`src/rtl/seq_pkg.sv`:
```
// Shared definitions for the serial pattern transmitter/detector path:
// FSM state encoding and the frame pattern both ends agree on.
package seq_pkg;

    typedef enum logic [1:0] {
        S_IDLE  = 2'd0,
        S_SHIFT = 2'd1,
        S_GAP   = 2'd2,
        S_FIN   = 2'd3
    } tx_state_t;

    localparam logic [3:0] PAT_DEFAULT = 4'b1001;
    localparam logic [3:0] PAT_DETECT  = 4'b1001;

endpackage

```
`src/rtl/seq_pattern_tx_if.sv`:
```
// Start/ready request bus and serial output group of the pattern transmitter.
interface seq_pattern_tx_if #(
    parameter int W     = 4,
    parameter int CNT_W = 4
);
    logic             start;
    logic [W-1:0]     pat_in;
    logic             use_def;
    logic [CNT_W-1:0] rep_in;
    logic             abort;
    logic             ready;
    logic             ser_out;
    logic             ser_en;
    logic             busy;
    logic             done;

    modport master (
        output start, pat_in, use_def, rep_in, abort,
        input  ready, ser_out, ser_en, busy, done
    );

    modport slave (
        input  start, pat_in, use_def, rep_in, abort,
        output ready, ser_out, ser_en, busy, done
    );
endinterface

```
`src/rtl/seq_shift_reg.sv`:
```
// W-bit parallel-load shift register, shifting toward the MSB; msb_o is the next bit out.
module seq_shift_reg #(
    parameter int W = 4
) (
    input  logic         clk,
    input  logic         rst_n,
    input  logic         load_i,
    input  logic         shift_i,
    input  logic [W-1:0] din_i,
    output logic         msb_o
);
    logic [W-1:0] sr_q;

    always_ff @(posedge clk or negedge rst_n) begin
        if (!rst_n) begin
            sr_q <= '0;
        end else if (load_i) begin
            sr_q <= din_i;
        end else if (shift_i) begin
            sr_q <= {sr_q[W-2:0], 1'b0};
        end
    end

    assign msb_o = sr_q[W-1];
endmodule

```
`src/rtl/seq_pattern_tx.sv`:
```
// Serial pattern transmitter: sends a captured W-bit pattern MSB-first, rep_in times,
// with GAP idle-zero cycles between repetitions.
module seq_pattern_tx
    import seq_pkg::*;
#(
    parameter int             W       = 4,
    parameter int             CNT_W   = 4,
    parameter int             GAP     = 1,
    parameter logic [W-1:0]   DEF_PAT = PAT_DEFAULT
) (
    input logic            clk,
    input logic            rst,
    seq_pattern_tx_if.slave bus
);
    localparam int BW = $clog2(W);
    localparam int GW = (GAP > 1) ? $clog2(GAP) : 1;

    tx_state_t        state_q, state_d;
    logic [W-1:0]     pat_q, pat_d;
    logic [CNT_W-1:0] rep_q, rep_d;
    logic [BW-1:0]    bit_cnt_q, bit_cnt_d;
    logic [GW-1:0]    gap_cnt_q, gap_cnt_d;
    logic             ready_q, ready_d;
    logic             busy_q;
    logic             ser_out_q, ser_out_d;
    logic             ser_en_q, ser_en_d;
    logic             done_q, done_d;

    logic             sr_load, sr_shift, sr_msb;
    logic [W-1:0]     sr_din;
    logic [W-1:0]     pat_sel;

    assign pat_sel = bus.use_def ? DEF_PAT : bus.pat_in;

    // The shift register holds only the bits still to come; the bit on the line lives in ser_out_q.
    seq_shift_reg #(.W(W)) u_sr (
        .clk     (clk),
        .rst_n   (rst),
        .load_i  (sr_load),
        .shift_i (sr_shift),
        .din_i   (sr_din),
        .msb_o   (sr_msb)
    );

    always_comb begin
        state_d   = state_q;
        pat_d     = pat_q;
        rep_d     = rep_q;
        bit_cnt_d = bit_cnt_q;
        gap_cnt_d = gap_cnt_q;
        ready_d   = ready_q;
        ser_out_d = 1'b0;
        ser_en_d  = 1'b0;
        done_d    = 1'b0;
        sr_load   = 1'b0;
        sr_shift  = 1'b0;
        sr_din    = {pat_q[W-2:0], 1'b0};

        unique case (state_q)
            S_IDLE: begin
                if (bus.start) begin
                    pat_d   = pat_sel;
                    rep_d   = bus.rep_in;
                    ready_d = 1'b0;
                    if (bus.rep_in != '0) begin
                        state_d   = S_SHIFT;
                        ser_out_d = pat_sel[W-1];
                        ser_en_d  = 1'b1;
                        sr_load   = 1'b1;
                        sr_din    = {pat_sel[W-2:0], 1'b0};
                        bit_cnt_d = '0;
                    end else begin
                        state_d = S_FIN;
                    end
                end
            end
            S_SHIFT: begin
                if (bus.abort) begin
                    state_d = S_IDLE;
                    ready_d = 1'b1;
                end else if (bit_cnt_q == BW'(W - 1)) begin
                    if (rep_q != CNT_W'(1)) begin
                        rep_d = rep_q - CNT_W'(1);
                        if (GAP == 0) begin
                            ser_out_d = pat_q[W-1];
                            ser_en_d  = 1'b1;
                            sr_load   = 1'b1;
                            bit_cnt_d = '0;
                        end else begin
                            state_d   = S_GAP;
                            gap_cnt_d = '0;
                        end
                    end else begin
                        rep_d   = '0;
                        state_d = S_IDLE;
                        ready_d = 1'b1;
                        done_d  = 1'b1;
                    end
                end else begin
                    ser_out_d = sr_msb;
                    ser_en_d  = 1'b1;
                    sr_shift  = 1'b1;
                    bit_cnt_d = bit_cnt_q + BW'(1);
                end
            end
            S_GAP: begin
                if (bus.abort) begin
                    state_d = S_IDLE;
                    ready_d = 1'b1;
                end else if (gap_cnt_q == GW'(GAP - 1)) begin
                    state_d   = S_SHIFT;
                    ser_out_d = pat_q[W-1];
                    ser_en_d  = 1'b1;
                    sr_load   = 1'b1;
                    bit_cnt_d = '0;
                end else begin
                    gap_cnt_d = gap_cnt_q + GW'(1);
                end
            end
            S_FIN: begin
                state_d = S_IDLE;
                ready_d = 1'b1;
                done_d  = !bus.abort;
            end
            default: begin
                state_d = S_IDLE;
                ready_d = 1'b1;
            end
        endcase
    end

    always_ff @(posedge clk or negedge rst) begin
        if (!rst) begin
            state_q   <= S_IDLE;
            pat_q     <= '0;
            rep_q     <= '0;
            bit_cnt_q <= '0;
            gap_cnt_q <= '0;
            ready_q   <= 1'b1;
            busy_q    <= 1'b0;
            ser_out_q <= 1'b0;
            ser_en_q  <= 1'b0;
            done_q    <= 1'b0;
        end else begin
            state_q   <= state_d;
            pat_q     <= pat_d;
            rep_q     <= rep_d;
            bit_cnt_q <= bit_cnt_d;
            gap_cnt_q <= gap_cnt_d;
            ready_q   <= ready_d;
            busy_q    <= ~ready_d;
            ser_out_q <= ser_out_d;
            ser_en_q  <= ser_en_d;
            done_q    <= done_d;
        end
    end

    assign bus.ready   = ready_q;
    assign bus.busy    = busy_q;
    assign bus.ser_out = ser_out_q;
    assign bus.ser_en  = ser_en_q;
    assign bus.done    = done_q;
endmodule

```
`src/flat_wrapper.sv`:
```
// flat-port wrapper written by rule: the top's interface ports become plain ports
module seq_pattern_tx_flat import seq_pkg::*;
#(
    parameter int             W       = 4,
    parameter int             CNT_W   = 4,
    parameter int             GAP     = 1,
    parameter logic [W-1:0]   DEF_PAT = PAT_DEFAULT
)
  (clk, rst, bus_start, bus_pat_in, bus_use_def, bus_rep_in, bus_abort, bus_ready, bus_ser_out, bus_ser_en, bus_busy, bus_done);
  seq_pattern_tx_if #(.W(W), .CNT_W(CNT_W)) bus_i ();
  input logic clk;
  input logic rst;
  input wire logic [$bits(bus_i.start)-1:0] bus_start;
  input wire logic [$bits(bus_i.pat_in)-1:0] bus_pat_in;
  input wire logic [$bits(bus_i.use_def)-1:0] bus_use_def;
  input wire logic [$bits(bus_i.rep_in)-1:0] bus_rep_in;
  input wire logic [$bits(bus_i.abort)-1:0] bus_abort;
  output wire logic [$bits(bus_i.ready)-1:0] bus_ready;
  output wire logic [$bits(bus_i.ser_out)-1:0] bus_ser_out;
  output wire logic [$bits(bus_i.ser_en)-1:0] bus_ser_en;
  output wire logic [$bits(bus_i.busy)-1:0] bus_busy;
  output wire logic [$bits(bus_i.done)-1:0] bus_done;
  assign bus_i.start = bus_start;
  assign bus_i.pat_in = bus_pat_in;
  assign bus_i.use_def = bus_use_def;
  assign bus_i.rep_in = bus_rep_in;
  assign bus_i.abort = bus_abort;
  assign bus_ready = bus_i.ready;
  assign bus_ser_out = bus_i.ser_out;
  assign bus_ser_en = bus_i.ser_en;
  assign bus_busy = bus_i.busy;
  assign bus_done = bus_i.done;
  seq_pattern_tx #(.W(W), .CNT_W(CNT_W), .GAP(GAP), .DEF_PAT(DEF_PAT)) u_core (.clk(clk), .rst(rst), .bus(bus_i));
endmodule
```
`config.mk`:
```
export PLATFORM = asap7
export DESIGN_NAME = seq_pattern_tx_flat
export DESIGN_NICKNAME = d
export VERILOG_FILES = /design/src/rtl/seq_pkg.sv /design/src/rtl/seq_pattern_tx_if.sv /design/src/rtl/seq_shift_reg.sv /design/src/rtl/seq_pattern_tx.sv /design/src/flat_wrapper.sv
export SDC_FILE = /design/constraint.sdc
export NUM_CORES = 1
export LEC_CHECK = 0
export ABC_AREA = 1
export BUFFER_PORTS_ARGS = -buffer_cell BUFx2_ASAP7_75t_R
export CORE_MARGIN = 2.5
export CORE_UTILIZATION = 62
export CORNER = TC
export DETAILED_ROUTE_END_ITERATION = 8
export PLACE_DENSITY = 0.86
export SLEW_MARGIN = 0
export SYNTH_ARGS = -nofsm -noshare
export SYNTH_HDL_FRONTEND = slang
export SYNTH_SLANG_ARGS = --single-unit
```
`constraint.sdc`:
```
# times in ps, capacitances in fF
create_clock -name clk -period 500 [get_ports clk]
set_clock_uncertainty 10 [all_clocks]
set_input_delay 50 -clock clk [delete_from_list [all_inputs] [get_ports clk]]
set_output_delay 50 -clock clk [all_outputs]
set_load 10 [all_outputs]
```
==> out/results.txt, run 1 <==
The analysis attributes to cell leakage a power of 13.2 nW. The analysis attributes to net switching a power of 0.000133 W. The part of the total power dissipated in sequential elements came out at 0.346. The tree built by TritonCTS fans out to 20 sinks. The run gives 3500 MHz as the highest clock rate. The run finished with clean final reports. The critical path goes through NAND2x2, NOR2x2, NAND2x2, INVx3, NOR2x1, OAI21x1, NAND2x2. Setup violations remaining at the end of the flow were counted as 0. For the post-synthesis instance area, the log shows 18.5 um2. The worst setup path is launched from a flip-flop. The longest clock path from root to sink contains 2 buffers. The number of clock buffers added by TritonCTS is 3. The slew of the pin with the lowest slew margin works out to 90.3 ps.

The worst-case IR drop observed on VDD is 0.00740 V. The synthesized flop and latch total came out at 20. Across the run, the number of max-cap violations was 0. The ratio of routed vias to standard cells is 5.59, and the die width is 10.5 um. For the worst setup path, the data arrival time is 305 ps. Of all nets on the critical path, the largest fanout is 9.

For this run, the post-layout net count is 190. For this block, the initial DRC count from the detailed router was 16. The number of remaining DRC errors was 0. The tools report the fraction of power consumed by combinational cells as 0.587. The dominant cell type by area after synthesis is DFFASRHQNx1. The worst setup path is captured at a flip-flop.

For this design, the slowest cell found on the critical path is DFFASRHQNx1. The tools report the final hold violation count as 0. The run gives 2 as the length of the first detailed-routing pass in iterations. Fraction of power spent switching nets: 0.467. Sorting the synthesized cells by area gives the leading types as DFFASRHQNx1, NAND2x1, NOR2x1. Cell internal power was estimated by the tool at 0.000152 W. TritonCTS built the clock tree. The overall power of the completed layout is 0.000285 W.

Leaving out fill and tap cells, the most frequent cells in the layout are BUFx2, INVx1, DFFASRHQNx1, TIEHIx1. For the maximum number of pins on one net before global-route repair, the log shows 21. The tree is rooted in a BUFx2.

Least setup slack across all paths after layout: 214 ps. The clock network fraction of design power was 0.067; the part of the Yosys area used for sequential elements was 0.410. The share of the synthesized area in the top cell type was 0.410. The tools report the all-layer global routing usage as 0.0363. The worst slack on hold paths was 14.4 ps. The layout cell share with drive strength beyond 1 was 0.286.

The wire-length estimate of the detail-placed layout is 275 um. The initial core utilization is 0.667, and the worst slew margin relative to its limit is 0.718. For the final max-slew violation count, the log shows 0.

The worst setup path is of the reg2reg kind. The number of gates resized after CTS was 0. Clock-pin slew was measured on the worst setup and hold paths at 31 ps. The tools report the pre-CTS setup slack as 217 ps. The routed layout has 1191 vias. The number of global-route vias before repair is 1159, and the clock period minus worst slack is 286 ps. For this block, the routed nets add up to 313 um of wire. Buffers placed on the I/O ports in this run total 17. At the end of routability-driven placement, the weighted congestion stood at 0.476.

The average routed wire per standard cell is 1.47 um, and the total die area is 109 um2. The maximum cell stage delay along the critical path is 99 ps. Among the stages of the critical path, the cell type that occurs most often is NAND2x2.

Setup repair after global routing left no endpoint under its margin. The power density over cell area is 13100 nW/um2, and the number of warnings printed during yosys synthesis is 1. After synthesis, the netlist uses 24 different library cells. Mean post-synth cell area: 0.136 um2. The area growth from synthesis to layout is 18.0%. The region available for standard cell placement spans 27.7 um2. The run gives 136 as the number of standard cells after synthesis. The layout filler cell count is 139. The number of antenna diodes in the final layout is 0. The first-pass GRT wire length was 517 um; the die height was 10.5 um.

The clock latency of the later-clocked register in the worst-skew pair was 45 ps; the count of antenna-violating nets left after detailed routing was 0. The most frequent standard cell in the layout excluding fill and tap cells is BUFx2. The worst hold path class is in2async.

The portion of the clock cycle consumed by the worst path in the final layout came out at 0.572. In the final timing run, aggregate negative setup slack is 0 ps. 18 I/O pins were placed.

The aggregate global routing overflow is 0, and the required arrival time at the worst endpoint is 519 ps. The logs give 1 for the H-tree depth and 19 for the standard-cell row count.
==> flip-flops by register name (all words and copies together), names as in the netlist <==
name / count
u_core.pat_q: 4
u_core.bus.ready: 1
u_core.bus.ser_en: 1
u_core.bus.done: 1
u_core.bus.busy: 1
u_core.u_sr.sr_q: 3
u_core.state_q: 2
u_core.bus.ser_out: 1
u_core.rep_q: 4
u_core.bit_cnt_q: 2
==> layout make-up <==
| class | instances | area [um2] | share of cell area |
|---|---|---|---|
| Inverter | 24 | 1.12 | 0.0515 |
| Sequential cell | 20 | 7.58 | 0.348 |
| Clock buffer | 3 | 0.219 | 0.0100 |
| Multi-Input combinational cell | 90 | 9.59 | 0.440 |
| Tie cell | 20 | 0.875 | 0.0401 |
| Timing Repair Buffer | 18 | 1.31 | 0.0602 |
| Tap cell | 38 | 1.11 | 0.0508 |
==> synthesized netlist by cell type (all sizes together) <==
cell type  instances
TIEHI              1
AOI21              9
NOR2              16
NAND3              3
NAND2             19
AND2               9
NOR3               2
OAI21             10
AND4               1
XNOR2              1
OR3                3
OA21               3
AND3               2
INV               24
DFFASRHQN         20
BUF                1
XOR2               3
AO21               9
==> layer usage <==
metal  track usage  vias to the layer above  share of wire  wire [um]
M5          0.0173                        0          0.061         19
M7               0                        -              0          0
M6               0                        0              0          0
M4          0.0189                       14           0.12         36
M3          0.0706                       52           0.48        149
M1               -                      483              -          -
M2          0.0710                      642           0.34        107
==> through the flow <==
stage	util	cells	cell area, um2
2_1_floorplan	-	155	19.3
3_3_place_gp	0.777	209	21.5
3_5_place_dp	0.777	209	21.5
4_1_cts	0.785	212	21.7
5_1_grt	0.787	213	21.8
6_report	0.787	213	21.8
==> cells by family (layout without fill, tap and decap cells) <==
kind of cell,Yosys count,in the layout,share of synthesized area
AO/OA/AOI/OAI,31,31,0.181
buffers and inverters,25,45,0.0686
AND/OR/NAND/NOR,55,55,0.303
other,1,20,0.00237
XOR/XNOR,4,4,0.0347
flip-flops,20,20,0.410
==> worst paths after layout <==
kind	startpoint	endpoint	slack [ps]	depth (start not counted)
max in group asynchronous	rst	u_core.bus.ready	417	2
max	u_core.state_q[0]	u_core.u_sr.sr_q[1]	214	7
min in group clk	bus_pat_in[1]	u_core.pat_q[1]	17	3
min	rst	u_core.u_sr.sr_q[2]	14	2
max reg2reg	u_core.state_q[0]	u_core.u_sr.sr_q[1]	214	7
min reg2reg	u_core.pat_q[0]	u_core.pat_q[0]	48	1
==> power by group through the flow <==
stage | registers (W) | clock network, W | logic [W]
final | 0.0000987 | 0.0000192 | 0.000167
after global routing | 0.000100 | 0.0000208 | 0.000176
after CTS | 0.0000990 | 0.0000195 | 0.000168
after detailed placement | 0.000101 | 0 | 0.000168
after global placement | 0.0000994 | 0 | 0.000166
after floorplan | 0.0000943 | 0 | 0.000155
==> critical path, delay by kind of cell, from the launching register on <==
kind,cells,cell delay (ps)
and+or+nand+nor,5,129
AOI/OAI and AO/OA,1,15
DFF,1,99
buffers and inverters,1,15
==> what timing repair did <==
item,4_1_cts,5_1_grt
hold endpoints to repair,0,6
setup buffers,0,0
hold buffers,0,1
Note: power is estimated with default switching activity, not from simulation.
==> inputs of run 2 (changes only) <==
- CORE_UTILIZATION: 62 -> 52
- PLACE_DENSITY: 0.86 -> 0.77
- clock period: 500 -> 260 ps (I/O delays scaled with it)
==> run 2 against run 1 <==
Total power up 110%. Register-to-register slack worse by 200 ps. Core utilization down 7.7 points. Routed wire length up 5.8%. Critical endpoint unchanged. Largest cell class unchanged.
==> out/results.txt, run 2 (synthesis results as in run 1) <==
The flow ran to the end, and the final reports show no timing, DRC or antenna violations. For the initial core utilization, the log shows 0.554. The layout cell share with drive strength beyond 1 is 0.363. The hold path startpoint was bus_use_def.

Walking the worst path, the cells encountered are INVx2, NOR2x2, AND3x4, NOR2x1, NAND2x1, NAND2x2. The worst hold path belongs to the class in2reg. The tools report the aggregate global routing overflow as 0. Flop-to-flop setup slack: 10 ps. The worst hold path passes through 4 cells.

The share of the core filled with cells in the final layout is 0.710. The path with the worst hold slack has its endpoint at u_core.pat_q[2]. In this run the power density over the cells is 24900 nW/um2.

Leaving out fill and tap cells, the most frequent cells in the layout are BUFx2, INVx1, DFFASRHQNx1, TIEHIx1, NAND2x1. The final max-slew violation count is 0, and the total die area is 120 um2. TritonCTS built the clock tree. Instance area after placement: 22.5 um2. The number of remaining DRC errors was 0. The cell sitting at the root of the clock tree is a BUFx2. Setup violations remaining at the end of the flow were counted as 0. The number of violations of the max-capacitance limit came out at 0. Counting the fill cells in the layout gives 188. The portion of the clock cycle consumed by the worst path in the final layout came out at 0.960.

For the final RePlAce weighted congestion, the log shows 0.469. The post-placement cell count came out at 220. For the final hold violation count, the log shows 0. The cell with the largest stage delay on the worst path was DFFASRHQNx1. The endpoint identified for the worst register-to-register timing path is u_core.u_sr.sr_q[1]. Count of antenna-violating nets left after detailed routing: 0. The run gives 0.743 as the worst slew margin relative to its limit. STA classifies the critical path endpoint as a flip-flop.

The maximum resistive drop on vdd was 0.0172 V. Measured along the x axis, the die boundary spans 11.0 um. The first global-routing pass estimated 547 um of wire. The number of port buffers is 17.

The number of clock buffers added by TritonCTS is 3. The final antenna diode count was 0; the overall power of the completed layout was 0.000589 W. The data arrival time of the worst path is 270 ps, and the standard-cell row count is 21.

Summed over all failing endpoints, the final setup total negative slack is 0 ps. The all-layer global routing usage came out at 0.0343. Leaving out fill and tap cells, the most frequent cell in the layout is BUFx2. Entering global routing, the biggest net connects 20 pins. Critical path class: reg2reg. The H-tree depth is 1. The detailed-route via count is 1297, and the boundary pin count is 18. The launching element type of the critical path is a flip-flop.

The final layout contains 208 nets. The finished layout holds 235 standard cells, fillers aside. The critical-path maximum fanout was 5; the die height was 11.0 um. For this design, the sink count on the clock tree is 20. Number of global-route vias before repair: 1306.

The pre-antenna-repair detailed-routing pass consisted of 2 iterations. Static timing analysis puts the maximum clock frequency at 4000 MHz. The average routed wire per standard cell came out at 1.41 um.

The first routing iteration left 9 violations. Launch point of the worst reg-to-reg path: u_core.state_q[1]. The register area was 7.58 um2.

Cell area after layout: 23.7 um2. The HPWL after detailed placement is 268 um. The number of cells traversed by the worst register-to-register path is 6. The largest registers in the layout are u_core.pat_q x4, u_core.rep_q x4, u_core.u_sr.sr_q x3. The layout overhead on the synthesized area works out to 28.2%. Setup repair after global routing left no endpoint under its margin. The multi-input combinational cells in the finished layout cover a total of 9.78 um2. The ratio of routed vias to standard cells was 5.52. After detailed routing, the total wire length is 331 um.

The clock period minus worst slack was 250 ps; the clock-pin slew on the worst setup and hold paths was 32 ps. Area of the placeable core: 33.4 um2. The tools report the leakage power summed over all cells as 15.4 nW. For the pin with the worst max-slew slack, the measured transition is 82.3 ps.

The tools report the required arrival time at the worst endpoint as 280 ps. The clock latency of the later-clocked register in the worst-skew pair is 46 ps, and the maximum cell stage delay along the critical path is 84 ps. The maximum buffer depth of the clock tree is 2.
[run 2: area by class of cell]
cell class	count	share of cell area
Sequential cell	20	0.320
Clock buffer	3	0.00923
Tap cell	42	0.0517
Inverter	24	0.0474
Timing Repair Buffer	36	0.122
Tie cell	20	0.0369
Multi-Input combinational cell	90	0.413
[run 2: per-stage QoR]
stage               hold WS, ps  setup slack, ps
finish                     4.02             10.3
global route               1.97             2.55
CTS                        1.44             6.85
detailed placement         31.9             10.6
global placement           31.5             12.0
floorplan                 -10.7             2.73
[run 2: worst max-delay path: cells and delay by family, from the launching register on]
family | cells | cell delay, ps
buffers and inverters | 1 | 33
and+or+nand+nor | 5 | 105
DFF | 1 | 84
[run 2: worst max path at each step]
stage                               end         startpoint  slack [ps]  cells after the start
finish              u_core.u_sr.sr_q[1]  u_core.state_q[1]          10                      6
floorplan           u_core.u_sr.sr_q[1]  u_core.state_q[1]           3                      6
global route        u_core.u_sr.sr_q[1]  u_core.state_q[1]           3                      6
CTS                 u_core.u_sr.sr_q[1]  u_core.state_q[1]           7                      6
global placement        u_core.rep_q[1]  u_core.state_q[1]          12                      7
detailed placement      u_core.rep_q[1]  u_core.state_q[1]          11                      7
[run 2: routing by layer]
metal  global-route usage  vias up  wire length, um
M1                      -      518                -
M7                      0        -                0
M2                 0.0650      695              116
M4                 0.0145       16               27
M3                 0.0704       68              168
M6                      0        0                0
M5                 0.0171        0               19
[run 2: timing repair]
action	4_1_cts	5_1_grt
setup buffers	0	3
resized for setup	0	0
hold endpoints to repair	23	1
setup endpoints to repair	0	2
hold buffers	8	1
[run 2: where the power goes]
| part | internal, W | switching [W] |
|---|---|---|
| Combinational | 0.000160 | 0.000210 |
| Sequential | 0.000149 | 0.0000318 |
| Clock | 0.0000121 | 0.0000262 |
| Total | 0.000321 | 0.000268 |
==> inputs of run 3 (changes only) <==
- CORE_UTILIZATION: 52 -> 45
- PLACE_DENSITY: 0.77 -> 0.69
==> run 3 against run 2 <==
Global-route usage down 0.24 points. Sequential power about the same. Die area up 8.3%. First-iteration DRC count rose to 3.0 times the previous value. Via count down 3.9%. Clock-buffer cell count unchanged. Largest cell class unchanged. Largest power group unchanged.
==> out/results.txt, run 3 (synthesis results as in run 1) <==
The kind of cell with the highest combined delay along the critical path is flip-flops. The number of global-route vias before repair is 1203. Standard-cell row count: 22. The tools report the first-pass GRT wire length as 561 um.

The critical path class is reg2reg. The detailed router put a total of 138 um of wire on M2. The tools report the kind of end point of the critical path as a flip-flop. The H-tree depth was 1.

Setup repair after global routing left no endpoint under its margin. For the maximum number of pins on one net before global-route repair, the log shows 20. Die height: 11.4 um.

In this run, placement finished with an instance count of 222. The critical path starts at u_core.state_q[0]. The logs give 281 um for the half-perimeter wire length after placement and 0.737 for the worst slew margin relative to its limit. For this run, design rule violations remaining after detail routing come to 0. The final antenna diode count is 0. The worst register-to-register path begins at u_core.state_q[0]. The clock drives 20 sinks. After detailed routing, the average wire length per cell comes to 1.42 um. The library cell used most frequently in the layout, excluding fill and tap cells, is BUFx2. The cell sitting at the root of the clock tree is a BUFx2. Setup violations remaining at the end of the flow were counted as 0. TritonCTS created 3 clock buffers.

Derived from the worst setup path, the maximum achievable clock frequency is 4010 MHz. For this run the aggregate overflow at the end of global routing stands at 0. After clock tree synthesis, the clock-pin slew on the worst setup and hold paths is 33 ps.

For this run, the detailed router's first-pass iteration total came to 2. In this run the horizontal extent of the chip is 11.4 um. The all-layer global routing usage came out at 0.0320.

For the total length of routed wires, the log shows 336 um. The portion of the clock cycle consumed by the worst path in the final layout works out to 0.960. Wire segments on M3 add up to 153 um in the final route.

Data on the critical path is required at its endpoint by 281 ps. In this run the static leakage power is 15.2 nW. The run gives 27 as the number of DRC violations after detailed-routing iteration 0. The run gives 0 as the final hold violation count. Layout cell share with drive strength beyond 1: 0.365. Cell with the largest stage delay on the worst path: DFFASRHQNx1. For the data arrival time of the worst path, the log shows 271 ps. Input and output buffers added on the ports amount to 17. For the pin with the worst max-slew slack, the measured transition is 84.1 ps. TritonCTS built the clock tree.

The largest registers in the layout are u_core.pat_q x4, u_core.rep_q x4, u_core.u_sr.sr_q x3. Power spread over the standard cell area amounts to 24900 nW/um2. The design draws 0.000591 W. The pre-CTS setup slack came out at 5.78 ps.

Maximum cell stage delay along the critical path: 83 ps. For the number of violations of the max-capacitance limit, the log shows 0. The combined buffer and inverter count along the critical path was 3. The tightest min-delay check is of the in2reg type. The post-layout net count is 207. The initial core utilization was 0.493; the detailed-route via count was 1247. The sum of M4 wire segment lengths after detailed routing is 29 um, and the post-route non-filler standard cell count is 236. The critical path goes through BUFx3, INVx2, NAND2x2, NOR2x1, AOI21x1, INVx2, NOR2x1, AO21x2. Once detail routing completed, the nets flagged for antenna violations numbered 0. The die covers 130 um2. The logs give 0 for the final max-slew violation count and 0.477 for the final RePlAce weighted congestion. Along the worst path, the maximum fanout reaches 4. At the later pin of the worst-skew pair, clock insertion delay measures 46 ps. STA classifies the critical path startpoint as a flip-flop.

The clock period could shrink to 250 ps. The library cells used most frequently in the layout, excluding fill and tap cells, are BUFx2, INVx1, DFFASRHQNx1, TIEHIx1, NAND2x1. The run finished with clean final reports. Setup total negative slack on the finished layout was measured at 0 ps. The logs give 18 for the boundary pin count and 0.00684 V for the maximum resistive drop on vdd. Maximum buffer depth of the clock tree: 2. In the routed layout, each cell is associated on average with a via count of 5.28. The startpoint identified for the worst hold timing path is bus_use_def. Layout overhead on the synthesized area: 28.1%. In this run the standard cell core region covers 37.5 um2. The least setup slack across all paths after layout was 10.4 ps.
## run 3: changes by cell type in the layout (fill, tap and decap cells not counted), sizes merged
cell	previous run	this run
BUF	39	38
## run 3: path summary, 6_finish.rpt
check	end	slack, ps	cells past startpoint
hold reg to reg	u_core.pat_q[0]	48	1
setup / recovery	u_core.rep_q[1]	10	8
max in group asynchronous	u_core.rep_q[3]	176	5
setup reg to reg	u_core.rep_q[1]	10	8
min in group asynchronous	u_core.bus.ready	14	5
hold / removal	u_core.pat_q[1]	2	4
## run 3: through the flow
stage	hold WS, ps	utilization	instance area, um2
finish	1.63	0.631	23.7
global route	0.939	0.631	23.7
CTS	1.21	0.621	23.3
detailed placement	31.9	0.599	22.5
global placement	31.7	0.599	22.5
floorplan	-10.7	-	19.5
## run 3: worst register-to-register path, stage delays in order, from the launching register on
cell and delay [ps]:
DFFASRHQNx1 83, BUFx3 29, INVx2 9, NAND2x2 11, NOR2x1 16, AOI21x1 28, INVx2 19, NOR2x1 12
AO21x2 18
## run 3: cell type report
cell class,instances,area [um2]
fillers,202,13.9
multi-input cells,90,9.84
flip-flops and latches,20,7.58
repair buffers,35,2.76
well taps,44,1.28
inverters,24,1.12
tie cells,20,0.875
clock buffers,3,0.219
## run 3: per-layer routing
layer	global-route usage	vias up	part of all wire
M2	0.0711	666	0.41
M3	0.0584	53	0.46
M5	0.0119	0	0.045
M4	0.0146	11	0.086
M6	0	0	0
M7	0	-	0
M1	-	517	-
## run 3: repair_timing
action | 4_1_cts | 5_1_grt
gates resized for setup | 0 | 1
endpoints found under the hold margin | 23 | 0
setup endpoints to repair | 0 | 4
setup buffers | 0 | 3
hold buffers | 8 | 0
## run 3: power breakdown
part           internal, W   total, W  switching [W]
combinational     0.000160   0.000369       0.000209
clock            0.0000121  0.0000385      0.0000265
sequential        0.000149   0.000183      0.0000336
total             0.000322   0.000591       0.000269
